$ cat src/rtl/oam_dma_ctrl_if.sv
// Bus bundle around the OAM DMA controller: the CPU side, external memory, HRAM and the OAM write port.
// The master modport is the controller's view. The slave modport is the view of the surrounding CPU and memories.
interface oam_dma_ctrl_if;
    logic        cpu_rd_en;
    logic        cpu_wr_en;
    logic [15:0] cpu_addr;
    logic [7:0]  cpu_wdata;
    logic [7:0]  cpu_rdata;
    logic        mem_rd_en;
    logic        mem_wr_en;
    logic [15:0] mem_addr;
    logic [7:0]  mem_wdata;
    logic [7:0]  mem_rdata;
    logic        hram_rd_en;
    logic        hram_wr_en;
    logic [6:0]  hram_addr;
    logic [7:0]  hram_wdata;
    logic [7:0]  hram_rdata;
    logic        oam_we;
    logic [7:0]  oam_addr;
    logic [7:0]  oam_wdata;
    logic        dma_active;

    modport master (
        input  cpu_rd_en, cpu_wr_en, cpu_addr, cpu_wdata, mem_rdata, hram_rdata,
        output cpu_rdata, mem_rd_en, mem_wr_en, mem_addr, mem_wdata,
               hram_rd_en, hram_wr_en, hram_addr, hram_wdata,
               oam_we, oam_addr, oam_wdata, dma_active
    );

    modport slave (
        output cpu_rd_en, cpu_wr_en, cpu_addr, cpu_wdata, mem_rdata, hram_rdata,
        input  cpu_rdata, mem_rd_en, mem_wr_en, mem_addr, mem_wdata,
               hram_rd_en, hram_wr_en, hram_addr, hram_wdata,
               oam_we, oam_addr, oam_wdata, dma_active
    );
endinterface

$ cat src/rtl/oam_dma_ctrl.sv
// The OAM DMA register at FF46 and the engine behind it. It copies {src,00..9F} into OAM.
// While a copy runs, the engine owns the external bus and the CPU can only reach HRAM and FF46.
module oam_dma_ctrl #(
    parameter int CYCLES_PER_BYTE = 4,
    parameter int OAM_LEN         = 160
) (
    input  logic           clk,
    input  logic           rst,
    oam_dma_ctrl_if.master bus
);
    localparam int PW = (CYCLES_PER_BYTE > 1) ? $clog2(CYCLES_PER_BYTE) : 1;

    typedef enum logic [1:0] {IDLE, START, XFER} state_t;

    state_t          state;
    logic [7:0]      dma_reg;
    logic [7:0]      src;
    logic [7:0]      idx;
    logic [PW-1:0]   pace;

    logic is_hram, is_reg, is_ext;
    logic cpu_wr, cpu_rd;
    logic xfer, byte_slot, pace_wrap, last_byte;

    assign is_hram   = (bus.cpu_addr >= 16'hFF80) && (bus.cpu_addr <= 16'hFFFE);
    assign is_reg    = (bus.cpu_addr == 16'hFF46);
    assign is_ext    = !is_hram && !is_reg;
    // A simultaneous read and write strobe is treated as a write.
    assign cpu_wr    = bus.cpu_wr_en;
    assign cpu_rd    = bus.cpu_rd_en && !bus.cpu_wr_en;
    assign xfer      = (state == XFER);
    assign byte_slot = xfer && (pace == '0);
    assign pace_wrap = (pace == PW'(CYCLES_PER_BYTE - 1));
    assign last_byte = (idx == 8'(OAM_LEN - 1));

    assign bus.dma_active = xfer;

    always_ff @(posedge clk) begin
        if (rst) begin
            state   <= IDLE;
            dma_reg <= 8'hFF;
            src     <= 8'h00;
            idx     <= 8'h00;
            pace    <= '0;
        end else if (cpu_wr && is_reg) begin
            dma_reg <= bus.cpu_wdata;
            state   <= START;
        end else begin
            case (state)
                IDLE: state <= IDLE;
                START: begin
                    // Sources E0-FF fall in echo RAM, so they are folded back onto C0-DF.
                    src   <= (dma_reg >= 8'hE0) ? (dma_reg - 8'h20) : dma_reg;
                    idx   <= 8'h00;
                    pace  <= '0;
                    state <= XFER;
                end
                XFER: begin
                    if (pace_wrap) begin
                        pace <= '0;
                        if (last_byte) state <= IDLE;
                        else           idx   <= idx + 8'h01;
                    end else begin
                        pace <= pace + PW'(1);
                    end
                end
                default: state <= IDLE;
            endcase
        end
    end

    always_comb begin
        bus.cpu_rdata  = 8'h00;
        bus.mem_rd_en  = 1'b0;
        bus.mem_wr_en  = 1'b0;
        bus.mem_addr   = 16'h0000;
        bus.mem_wdata  = 8'h00;
        bus.hram_rd_en = 1'b0;
        bus.hram_wr_en = 1'b0;
        bus.hram_addr  = 7'h00;
        bus.hram_wdata = 8'h00;
        bus.oam_we     = 1'b0;
        bus.oam_addr   = 8'h00;
        bus.oam_wdata  = 8'h00;

        if (is_hram) begin
            bus.hram_rd_en = cpu_rd;
            bus.hram_wr_en = cpu_wr;
            if (cpu_rd || cpu_wr) bus.hram_addr = bus.cpu_addr[6:0];
            if (cpu_wr) bus.hram_wdata = bus.cpu_wdata;
            if (cpu_rd) bus.cpu_rdata = bus.hram_rdata;
        end else if (is_reg) begin
            if (cpu_rd) bus.cpu_rdata = dma_reg;
        end else if (is_ext && xfer) begin
            if (cpu_rd) bus.cpu_rdata = 8'hFF;
        end else if (is_ext) begin
            bus.mem_rd_en = cpu_rd;
            bus.mem_wr_en = cpu_wr;
            if (cpu_rd || cpu_wr) bus.mem_addr = bus.cpu_addr;
            if (cpu_wr) bus.mem_wdata = bus.cpu_wdata;
            if (cpu_rd) bus.cpu_rdata = bus.mem_rdata;
        end

        // A copy slot uses only registered state for the address. The read data passes straight into OAM.
        if (byte_slot) begin
            bus.mem_rd_en = 1'b1;
            bus.mem_addr  = {src, idx};
            bus.oam_we    = 1'b1;
            bus.oam_addr  = idx;
            bus.oam_wdata = bus.mem_rdata;
        end
    end
endmodule

$ cat src/flat_wrapper.sv
// flat-port wrapper written by rule: the top's interface ports become plain ports
module oam_dma_ctrl_flat 
#(
    parameter int CYCLES_PER_BYTE = 4,
    parameter int OAM_LEN         = 160
)
  (clk, rst, bus_cpu_rd_en, bus_cpu_wr_en, bus_cpu_addr, bus_cpu_wdata, bus_mem_rdata, bus_hram_rdata, bus_cpu_rdata, bus_mem_rd_en, bus_mem_wr_en, bus_mem_addr, bus_mem_wdata, bus_hram_rd_en, bus_hram_wr_en, bus_hram_addr, bus_hram_wdata, bus_oam_we, bus_oam_addr, bus_oam_wdata, bus_dma_active);
  oam_dma_ctrl_if bus_i ();
  input  logic clk;
  input  logic rst;
  input wire logic [$bits(bus_i.cpu_rd_en)-1:0] bus_cpu_rd_en;
  input wire logic [$bits(bus_i.cpu_wr_en)-1:0] bus_cpu_wr_en;
  input wire logic [$bits(bus_i.cpu_addr)-1:0] bus_cpu_addr;
  input wire logic [$bits(bus_i.cpu_wdata)-1:0] bus_cpu_wdata;
  input wire logic [$bits(bus_i.mem_rdata)-1:0] bus_mem_rdata;
  input wire logic [$bits(bus_i.hram_rdata)-1:0] bus_hram_rdata;
  output wire logic [$bits(bus_i.cpu_rdata)-1:0] bus_cpu_rdata;
  output wire logic [$bits(bus_i.mem_rd_en)-1:0] bus_mem_rd_en;
  output wire logic [$bits(bus_i.mem_wr_en)-1:0] bus_mem_wr_en;
  output wire logic [$bits(bus_i.mem_addr)-1:0] bus_mem_addr;
  output wire logic [$bits(bus_i.mem_wdata)-1:0] bus_mem_wdata;
  output wire logic [$bits(bus_i.hram_rd_en)-1:0] bus_hram_rd_en;
  output wire logic [$bits(bus_i.hram_wr_en)-1:0] bus_hram_wr_en;
  output wire logic [$bits(bus_i.hram_addr)-1:0] bus_hram_addr;
  output wire logic [$bits(bus_i.hram_wdata)-1:0] bus_hram_wdata;
  output wire logic [$bits(bus_i.oam_we)-1:0] bus_oam_we;
  output wire logic [$bits(bus_i.oam_addr)-1:0] bus_oam_addr;
  output wire logic [$bits(bus_i.oam_wdata)-1:0] bus_oam_wdata;
  output wire logic [$bits(bus_i.dma_active)-1:0] bus_dma_active;
  assign bus_i.cpu_rd_en = bus_cpu_rd_en;
  assign bus_i.cpu_wr_en = bus_cpu_wr_en;
  assign bus_i.cpu_addr = bus_cpu_addr;
  assign bus_i.cpu_wdata = bus_cpu_wdata;
  assign bus_i.mem_rdata = bus_mem_rdata;
  assign bus_i.hram_rdata = bus_hram_rdata;
  assign bus_cpu_rdata = bus_i.cpu_rdata;
  assign bus_mem_rd_en = bus_i.mem_rd_en;
  assign bus_mem_wr_en = bus_i.mem_wr_en;
  assign bus_mem_addr = bus_i.mem_addr;
  assign bus_mem_wdata = bus_i.mem_wdata;
  assign bus_hram_rd_en = bus_i.hram_rd_en;
  assign bus_hram_wr_en = bus_i.hram_wr_en;
  assign bus_hram_addr = bus_i.hram_addr;
  assign bus_hram_wdata = bus_i.hram_wdata;
  assign bus_oam_we = bus_i.oam_we;
  assign bus_oam_addr = bus_i.oam_addr;
  assign bus_oam_wdata = bus_i.oam_wdata;
  assign bus_dma_active = bus_i.dma_active;
  oam_dma_ctrl #(.CYCLES_PER_BYTE(CYCLES_PER_BYTE), .OAM_LEN(OAM_LEN)) u_core (.clk(clk), .rst(rst), .bus(bus_i));
endmodule
$ cat config.mk
export PLATFORM = asap7
export DESIGN_NAME = oam_dma_ctrl_flat
export DESIGN_NICKNAME = d
export VERILOG_FILES = /design/src/rtl/oam_dma_ctrl_if.sv /design/src/rtl/oam_dma_ctrl.sv /design/src/flat_wrapper.sv
export SDC_FILE = /design/constraint.sdc
export NUM_CORES = 1
export LEC_CHECK = 0
export BUFFER_PORTS_ARGS = -buffer_cell BUFx2_ASAP7_75t_R
export CAP_MARGIN = 25
export CORE_MARGIN = 3
export CORE_UTILIZATION = 45
export CORNER = WC
export DETAILED_ROUTE_END_ITERATION = 8
export PLACE_DENSITY_LB_ADDON = 0.15
export SLEW_MARGIN = 25
export SYNTH_ARGS = -nofsm -noshare
export SYNTH_HDL_FRONTEND = slang
export SYNTH_SLANG_ARGS = --single-unit
$ cat constraint.sdc
# times in ps, capacitances in fF
create_clock -name clk -period 590 [get_ports clk]
set_input_delay 29.5 -clock clk [delete_from_list [all_inputs] [get_ports clk]]
set_output_delay 29.5 -clock clk [all_outputs]
set_load 2 [all_outputs]
* Word level (Yosys, flattened, before mapping)
Index checks and enable logic that the tools add are counted.
Word-level totals: logic and storage cells 87, flip-flop bits (word level) 28, bits of input ports 44, output and inout port bits 69
Cells by class: reduce and logical (&&, ||, !) cells 18, bitwise gates (word level) 1, order comparisons 3, equal/unequal tests 10, $add $sub $neg 3, mux-type cells 46
Operators by type and width (count):
- 8-bit two-way mux | 19
- 16-bit two-way mux | 6
- 16-bit equality test, second input constant | 1
- 16-bit greater-or-equal comparator, second input constant | 1
- 16-bit <= comparator, second input constant | 1
- 8-bit one-hot mux with 2 select lines | 1
- 7-bit two-way mux | 2
- 1-bit two-way mux | 13
- 8-bit by 1-bit adder with 8-bit output, second input constant | 1
- 8-bit equality test, second input constant | 1
- 8-bit greater-or-equal comparator, second input constant | 1
- 2-bit one-hot mux with 2 select lines | 2
- 2-bit AND reduction | 4
- 8-bit by 6-bit subtractor with 8-bit output, second input constant | 1
- 1-bit logical AND | 6
- 2-bit two-way mux | 3
- 2-bit != test, second input constant | 3
- 3-bit != test, second input constant | 2
- 2-bit equality test, second input constant | 2
- 4-bit AND reduction | 1
- 1-bit logical NOT | 3
- 2-bit by 1-bit adder with 2-bit output, second input constant | 1
- 2-bit by 1-bit equality test with 1-bit output, second input constant | 1
- 2-bit logical NOT | 1
- 4 further kinds | 4

* Longest topological paths before layout
Gate-level depths: netlist (run 1).
depth in word-level cells 9, depth in mapped cells 7, gate-level depth less buffers 6

* Least setup slack after synthesis (run 1)
No wires, ideal clock.
path kind register -> output, start reg u_core.state[1], end out bus_mem_addr[5], buffers on the path 2, required time 560.5 ps, data arrival time 416.4 ps, slack 144.1 ps, cell stages (with the launch flop) 8, path through DFFHQNx1 -> INVx2 -> NAND2x2 -> INVx1 -> AND3x1 -> BUFx2 -> AO32x1 -> BUFx2
Between the ends: word-level cells in the longest chain between the ends 6, elaborated cells between the ends (all ways) 7, those cells by class 1 x eq/ne; 4 x mux; 2 x reduce/logical
RTL lines:
- start, declared | line oam_dma_ctrl.sv:15 | state_t state;
- start signal, assigned | line oam_dma_ctrl.sv:40 | state <= IDLE;
- start signal, assigned | line oam_dma_ctrl.sv:47 | state <= START;
- start signal, assigned | line oam_dma_ctrl.sv:50 | IDLE: state <= IDLE;
- 2-bit equality test (*) | line oam_dma_ctrl.sv:31 | assign xfer = (state == XFER);
- via bus_dma_active | line flat_wrapper.sv:29 | output wire logic [$bits(bus_i.dma_active)-1:0] bus_dma_active;
- 1-bit logical AND | line oam_dma_ctrl.sv:94 | end else if (is_ext && xfer) begin
- 16-bit two-way mux | line oam_dma_ctrl.sv:94
- 16-bit two-way mux | line oam_dma_ctrl.sv:92 | end else if (is_reg) begin
- 16-bit two-way mux | line oam_dma_ctrl.sv:86 | if (is_hram) begin
- 16-bit two-way mux (*) | line oam_dma_ctrl.sv:105 | if (byte_slot) begin
- end, declared | line flat_wrapper.sv:20 | output wire logic [$bits(bus_i.mem_addr)-1:0] bus_mem_addr;
The timed path passes the listed nets; every way through them passes the cells marked *.

* Final worst setup path (run 1)
start reg u_core.state[1], end out bus_mem_addr[8]
Between the ends: word-level cells in the longest chain between the ends 6, elaborated cells between the ends (all ways) 7, those cells by class 1 x eq/ne; 4 x mux; 2 x reduce/logical
RTL lines (line):
- 2-bit equality test (*) | oam_dma_ctrl.sv:31
- 1-bit logical AND | oam_dma_ctrl.sv:94
- 16-bit two-way mux | oam_dma_ctrl.sv:94
- 16-bit two-way mux | oam_dma_ctrl.sv:92
- 16-bit two-way mux | oam_dma_ctrl.sv:86
- 16-bit two-way mux (*) | oam_dma_ctrl.sv:105
Every way passes the cells marked *; elsewhere a longest branch is shown, timed or not.

==> results of run 1 <==
routing by layer:
layer	routed length [µm]	vias to the layer above	global-route usage, %
M1	-	1219	-
M2	385	1639	12.0
M3	415	255	9.18
M4	225	54	5.51
M5	91	0	3.02
M6	0	0	0
M7	0	-	0
what timing repair did:
action / in CTS / in global routing
hold buffers: 1 / 1
endpoints found under the hold margin: 1 / 1
setup buffers: 0 / 0
metrics by stage:
stage | cell area, µm² | setup WS [ps]
final | 40.4 | 23.4
after global routing | 40.4 | 1.01
after CTS | 40.3 | 24.7
after detailed placement | 39.9 | 131
after global placement | 39.9 | 144
after floorplan | 33.6 | 144
placed cells by master (no fill, tap or decap), types with 2 or more instances in the layout:
cell and instances:
AO32x1 27, OR2x2 9, OR4x2 2, OR3x1 14, OR5x1 2, OR4x1 3
NAND2x1 20, AND2x2 31, AO21x1 22, NOR2x1 4, DFFHQNx1 28, AO222x2 8
INVx1 37, OA21x2 4, AND4x1 4, OA211x2 8, BUFx2 123, AND3x1 27
final timing paths:
path / to / from / cells after the start / slack (ps)
setup / recovery: bus_mem_addr[8] / u_core.state[1]$_SDFFE_PP0P_ / 7 / 23
hold / removal: u_core.dma_reg[0]$_SDFFE_PP1P_ / bus_cpu_wdata[0] / 3 / 5
setup reg to reg: u_core.idx[4]$_SDFFE_PP0P_ / u_core.idx[1]$_SDFFE_PP0P_ / 5 / 143
hold reg to reg: u_core.dma_reg[3]$_SDFFE_PP1P_ / u_core.dma_reg[3]$_SDFFE_PP1P_ / 2 / 101
power by group through the flow:
stage / clock network, µW / logic [µW] / registers, µW
global route: 21.8 / 18.9 / 44.1
floorplan: 0 / 10.5 / 45.8
global placement: 0 / 17.8 / 45.8
CTS: 20.4 / 18.0 / 44.0
detailed placement: 0 / 17.9 / 45.8
finish: 20.1 / 18.0 / 44.0
cell families after synthesis:
group           share of synthesized area, %
simple gates                            33.4
buf+inv                                 17.2
compound gates                          25.0
flops                                   24.3
area by class of cell:
type,count,area share [%]
clock buffers,4,0.831
inverters,38,4.15
multi-input cells,194,48.6
flip-flops and latches,28,20.2
well taps,62,4.48
repair buffers,120,21.7
worst register-to-register path, stage delays in order, from the launching register on:
cell and delay (ps):
DFFHQNx1 119, OR4x1 90, OR5x1 96, NOR2x2 48, NOR3x2 45, AO32x1 61
==> results.yml, run 1 <==
cells_and_area:
  multi_input_area_um2: 19.6
  utilization_pct: 56.2
  final_cells: 446
  regArea_um2: 8.16
  drive_gt1_share_pct: 49.7
  fin_nets: 429
  antennaDiodeCount: 0
  areaGrowthSynthToFinish_pct: 20.2
  fillers: 429
synthesis:
  async_flop_share_pct: 0
  synthCells: 313
  yosysSeqAreaShare_pct: 24.3
  avgSynthCellArea_um2: 0.107
  ys_warn_count: 1
  synth_largest_area_cell: "DFFHQNx1"
  yosys.cell_count.top_type: "BUFx2"
  synth_top_cell_area_share_pct: 24.3
  synth_common_cells: "BUFx2, INVx1, AND2x2, DFFHQNx1"
  synth_flop_cell: "DFFHQNx1"
  synth_area_um2: 33.6
  synth.area.top_cells: "DFFHQNx1, AO32x1, BUFx2, AND2x2, AND3x1"
  ys_types: 30
  syn-num-nets: 357
  ys_seq_elements: 28
power:
  power_uw: 82.1
  power.switching_uw: 22.3
  seqPwrFrac_pct: 53.6
  worst_ir_drop_vdd_v: 0.000700
  pwr-share-clk_pct: 24.5
  comb_power_share_pct: 21.9
  sw_frac_of_total_pct: 27.2
  p_int_uw: 59.2
  leakage_uw: 0.574
  p_per_area_nw_per_um2: 2030
placement:
  dp_cells: 440
  place_congestion: 0.562
  place_hpwl_um: 923
  port_buffers: 112
critical_path:
  cpPeakStageDelay_ps: 128
  crit_family: "buffers and inverters"
  crit_type: "reg2out"
  crit_chain: "INVx2 > NAND2x2 > INVx1 > AND3x1 > BUFx2 > AO32x1 > BUFx2"
  worstPathRequired_ps: 561
  crit_fanout: 17
  end_kind: "output pin"
  arrival_ps: 537
  cp_common_cell: "BUFx2"
  crit_buf_inv: 4
  crit_path_start_kind: "flip-flop"
  cp_slowest_cell: "DFFHQNx1"
grt:
  grt_pass1_vias: 2771
  gr-total-overflow: 0
  grt_pass1_wl_mm: 1.61
  grt_max_degree: 24
  track_usage_pct: 5.94
die:
  core.rowCount: 31
  boundaryPins: 113
  die_y_um: 14.6
  fp.coreArea_um2: 71.9
  start_util_pct: 46.7
  fp.dieW_um: 14.6
  fp.dieArea_um2: 214
sta:
  rsz0062_at_grt: "false"
  setup_tns_ps: 0
  fin_skew_ps: 9.27
  relSlewSlack_pct: 39.8
  drv_slew: 0
  fmax_ghz: 1.76
  tightest_slew_ps: 193
  finalCritPeriodShare_pct: 96.0
  period_minus_slack_ps: 567
  setup_viol: 0
  holdWs_ps: 4.60
  hold_viol: 0
drt:
  firstDrtPassIters: 4
  drt_iter0_drc: 59
  wl_per_cell_um: 2.51
  final_antenna_net_count: 0
  vias_per_cell: 7.10
  via_count: 3167
  wirelength_mm: 1.12
  drc: 0
clock_network:
  cts-buffers-inserted: 3
  cts.sinks: 28
  cts_buffer_depth: 2
  cts_root_buffer: "BUFx2"
  clk_pin_slew_ps: 77
  ctsResizeCount: 0
  cts.htree.levels: 1
  tritoncts: "done"
  clk_latency_ps: 80
worst_hold_path:
  worst_hold_path_type: "in2reg"
run_status:
  status: "complete, no violations"
run:
  maxCapViolations: 0
(Power assumes the default switching activity.)
==> inputs of run 2 (changes only) <==
--- a/config.mk
+++ b/config.mk
@@ -6,8 +6,7 @@
 export NUM_CORES = 1
 export LEC_CHECK = 0
 export BUFFER_PORTS_ARGS = -buffer_cell BUFx2_ASAP7_75t_R
-export CAP_MARGIN = 25
-export CORE_MARGIN = 3
+export CORE_MARGIN = 2
 export CORE_UTILIZATION = 45
 export CORNER = WC
 export DETAILED_ROUTE_END_ITERATION = 8
==> results.yml, run 2 (synthesis gave the netlist of run 1 again) <==
placement:
  place_hpwl_um: 800
  place_congestion: 0.571
  port_buffers: 112
  dp_cells: 442
clock_network:
  clk_latency_ps: 79
  cts_root_buffer: "BUFx2"
  cts_setup_buffers: 0
  clk_pin_slew_ps: 75
  cts-buffers-inserted: 3
  cts_buffer_depth: 2
  ctsResizeCount: 0
  tritoncts: "done"
  hold_buffers: 1
  cts.htree.levels: 1
  cts.sinks: 28
cells_and_area:
  layout_commonest_cell: "BUFx2"
  final_cells: 447
  drive_gt1_share_pct: 49.9
  areaGrowthSynthToFinish_pct: 20.8
  final_cell_mix: "BUFx2, INVx1, AND2x2, DFFHQNx1"
  antennaDiodeCount: 0
  fin_nets: 430
sta:
  holdWs_ps: 6.88
  setup_tns_ps: 0
  hold_viol: 0
  finalCritPeriodShare_pct: 93.8
  relSlewSlack_pct: 41.9
  drv_slew: 0
  fin_skew_ps: 8.04
  period_minus_slack_ps: 554
  setup_viol: 0
  fmax_ghz: 1.81
  rsz0062_at_grt: "false"
  tightest_slew_ps: 186
power:
  pwr-share-clk_pct: 24.4
  p_int_uw: 59.1
  worst_ir_drop_vdd_v: 0.000878
  power.switching_uw: 22.0
  p_per_area_nw_per_um2: 2010
  sw_frac_of_total_pct: 26.9
  seqPwrFrac_pct: 53.8
  leakage_uw: 0.581
  comb_power_share_pct: 21.7
die:
  start_util_pct: 46.7
  boundaryPins: 113
  fp.dieW_um: 12.6
  core.rowCount: 31
  fp.dieArea_um2: 160
  fp.coreArea_um2: 71.9
  die_y_um: 12.6
worst_hold_path:
  worst_hold_path_type: "in2reg"
drt:
  drt_iter0_drc: 118
  wirelength_mm: 1.00
  vias_per_cell: 7.09
  firstDrtPassIters: 4
  final_antenna_net_count: 0
  via_count: 3167
  wl_per_cell_um: 2.24
  drc: 0
run_status:
  status: "complete, no violations"
critical_path:
  crit_type: "reg2out"
  arrival_ps: 524
  crit_path_start_kind: "flip-flop"
  worstPathRequired_ps: 561
  crit_fanout: 30
  end_kind: "output pin"
grt:
  grt_pass1_vias: 2813
  grt_pass1_wl_mm: 1.52
  grt_max_degree: 31
  gr-total-overflow: 0
  track_usage_pct: 7.20
run:
  maxCapViolations: 0
## run 2: worst paths after layout
path                                  start                             end  slack (ps)  cells past startpoint
min                        bus_cpu_wdata[0]  u_core.dma_reg[0]$_SDFFE_PP1P_           7                      3
max reg2reg      u_core.idx[1]$_SDFFE_PP0P_      u_core.idx[4]$_SDFFE_PP0P_         141                      5
max            u_core.state[1]$_SDFFE_PP0P_                 bus_mem_addr[5]          36                      7
min reg2reg  u_core.dma_reg[2]$_SDFFE_PP1P_  u_core.dma_reg[2]$_SDFFE_PP1P_         102                      2
## run 2: layout make-up
cell class / instances / area, µm²
inverter: 38 / 1.68
timing repair buffer: 121 / 8.95
sequential: 28 / 8.16
fill: 459 / 31.3
multi-input combinational: 194 / 19.6
clock buffer: 4 / 0.335
tap: 62 / 1.81
## run 2: routing by layer
layer,part of all wire [%],routed length [µm],up-vias,track usage [%]
M7,0,0,-,0
M5,6.1,61,0,2.66
M6,0,0,0,0
M3,40,395,268,11.9
M1,-,-,1221,-
M2,38,382,1625,16.5
M4,16,160,53,4.63
## run 2: power groups by stage
stage / registers (µW) / logic [µW] / clock network, µW
after floorplan: 45.8 / 10.5 / 0
after global placement: 45.8 / 17.6 / 0
after detailed placement: 45.8 / 17.7 / 0
after CTS: 44.0 / 17.9 / 20.0
after global routing: 44.1 / 18.6 / 21.5
final: 44.0 / 17.8 / 20.0
## run 2: through the flow
step / instance area, µm² / utilization [%] / setup slack [ps] / power [µW]
finish: 40.6 / 56.5 / 36.3 / 81.7
global route: 40.6 / 56.5 / 7.84 / 84.2
CTS: 40.6 / 56.5 / 33.6 / 81.9
detailed placement: 40.2 / 55.9 / 138 / 63.5
global placement: 39.9 / 55.5 / 133 / 63.5
floorplan: 33.6 / - / 144 / 56.3
## run 2: critical path, cell delays in order (launching register included)
cell      delay, ps
DFFHQNx1        126
INVx2            33
NAND2x2          17
INVx1            39
AND3x1           62
BUFx3            72
AO32x1           57
BUFx2            36
==> inputs of run 3 (changes only) <==
==> constraint.sdc (replaced) <==
# times in ps, capacitances in fF
create_clock -name clk -period 590 [get_ports clk]
set_input_delay 29.5 -clock clk [delete_from_list [all_inputs] [get_ports clk]]
set_output_delay 29.5 -clock clk [all_outputs]
set_load 1 [all_outputs]
==> results.yml, run 3 (synthesis gave the netlist of run 1 again) <==
sta:
  tightest_slew_ps: 195
  rsz0062_at_grt: "false"
  fmax_ghz: 1.82
  fin_skew_ps: 6.92
  drv_slew: 0
  period_minus_slack_ps: 548
  relSlewSlack_pct: 39.0
  setup_viol: 0
  hold_viol: 0
  setup_tns_ps: 0
  finalCritPeriodShare_pct: 92.9
  holdWs_ps: 9.15
placement:
  port_buffers: 112
  dp_cells: 440
  place_hpwl_um: 804
  place_congestion: 0.577
  placed_cell_area_um2: 39.9
power:
  seqPwrFrac_pct: 56.9
  p_int_uw: 56.7
  worst_ir_drop_vdd_v: 0.000722
  comb_power_share_pct: 21.2
  p_per_area_nw_per_um2: 1920
  leakage_uw: 0.571
  pwr-share-clk_pct: 21.8
  power.switching_uw: 20.0
  sw_frac_of_total_pct: 25.9
clock_network:
  tritoncts: "done"
  cts_buffer_depth: 2
  hold_buffers: 0
  cts_root_buffer: "BUFx2"
  clk_pin_slew_ps: 71
  clk_latency_ps: 77
  cts-buffers-inserted: 3
  ctsResizeCount: 0
  cts.htree.levels: 1
  cts.sinks: 28
  cts_setup_buffers: 0
drt:
  firstDrtPassIters: 2
  wl_m2_um: 381
  wl_per_cell_um: 2.26
  drt_iter0_drc: 95
  top_layer: "M5"
  wirelength_mm: 1.01
  m4_length_um: 165
  vias_per_cell: 6.99
  via_count: 3105
  dr_wl_m3_um: 391
  drc: 0
  final_antenna_net_count: 0
critical_path:
  cp-startpoint: "u_core.state[1]$_SDFFE_PP0P_"
  crit_family: "buffers and inverters"
  arrival_ps: 519
  reg2regPathDepth: 5
  crit_type: "reg2out"
  cp.depth: 7
  r2r_end: "u_core.idx[4]$_SDFFE_PP0P_"
  r2r-start: "u_core.idx[1]$_SDFFE_PP0P_"
  rrSetupSlack_ps: 133
  crit_path_start_kind: "flip-flop"
  crit_buf_inv: 4
  cpPeakStageDelay_ps: 125
  end_kind: "output pin"
  worstPathRequired_ps: 561
  crit_chain: "INVx2 > NAND2x2 > INVx1 > AND3x1 > BUFx3 > AO32x1 > BUFx2"
  crit_path_end: "bus_mem_addr[15]"
  cp_slowest_cell: "DFFHQNx1"
  crit_fanout: 30
grt:
  grt_pass1_wl_mm: 1.54
  gr-total-overflow: 0
  track_usage_pct: 7.23
  grt_pass1_vias: 2776
  grt_max_degree: 31
worst_hold_path:
  worst_hold_path_type: "in2reg"
die:
  fp.dieArea_um2: 160
  core.rowCount: 31
  start_util_pct: 46.7
  die_y_um: 12.6
  boundaryPins: 113
  fp.coreArea_um2: 71.9
  fp.dieW_um: 12.6
cells_and_area:
  utilization_pct: 55.9
  antennaDiodeCount: 0
  design_area_um2: 40.2
  fin_nets: 428
  final_cells: 444
  final_cell_mix: "BUFx2, INVx1, AND2x2, DFFHQNx1"
  areaGrowthSynthToFinish_pct: 19.7
  layout_commonest_cell: "BUFx2"
  drive_gt1_share_pct: 49.5
run_status:
  status: "complete, no violations"
run:
  maxCapViolations: 0
[run 3: power groups by stage]
stage | Clock, µW | Sequential, µW | Combinational (µW)
final | 16.9 | 44.0 | 16.4
after global routing | 18.6 | 44.0 | 17.3
after CTS | 17.1 | 44.0 | 16.4
after detailed placement | 0 | 45.8 | 16.4
after global placement | 0 | 45.8 | 16.3
after floorplan | 0 | 45.8 | 9.21
[run 3: worst reg2reg max path, stage by stage, from the launching register on]
cell      delay [ps]
DFFHQNx1         119
OR4x1             91
OR5x1             98
NOR2x2            50
NOR3x2            47
AO32x1            62
[run 3: area by class of cell]
type | count | area [µm²]
Fill cell | 447 | 31.7
Multi-Input combinational cell | 194 | 19.6
Tap cell | 62 | 1.81
Timing Repair Buffer | 119 | 8.69
Inverter | 38 | 1.68
Sequential cell | 28 | 8.16
Clock buffer | 3 | 0.219
[run 3: metrics by stage]
step / setup WS, ps / power (µW)
6_report: 41.9 / 77.3
5_1_grt: 13.9 / 80.0
4_1_cts: 41.9 / 77.6
3_5_place_dp: 134 / 62.2
3_3_place_gp: 135 / 62.2
2_1_floorplan: 156 / 55.0
[run 3: metal layers]
| layer | GRT usage [%] | vias to the layer above |
|---|---|---|
| M1 | - | 1216 |
| M2 | 16.5 | 1589 |
| M3 | 11.5 | 247 |
| M4 | 4.98 | 53 |
| M5 | 2.89 | 0 |
| M6 | 0 | 0 |
| M7 | 0 | - |
[run 3: worst min path at each step]
| stage | cells after the start | slack [ps] | start | endpoint |
|---|---|---|---|---|
| 5_1_grt | 3 | 3 | bus_cpu_wdata[7] | u_core.dma_reg[7]$_SDFFE_PP1P_ |
| 6_report | 3 | 9 | bus_cpu_wdata[6] | u_core.dma_reg[6]$_SDFFE_PP1P_ |
| 4_1_cts | 2 | 0.8 | rst | u_core.idx[0]$_SDFFE_PP0P_ |
| 3_5_place_dp | 2 | 98 | rst | u_core.idx[0]$_SDFFE_PP0P_ |
| 3_3_place_gp | 2 | 97 | rst | u_core.idx[0]$_SDFFE_PP0P_ |
| 2_1_floorplan | 2 | 76 | bus_cpu_wdata[0] | u_core.dma_reg[0]$_SDFFE_PP1P_ |
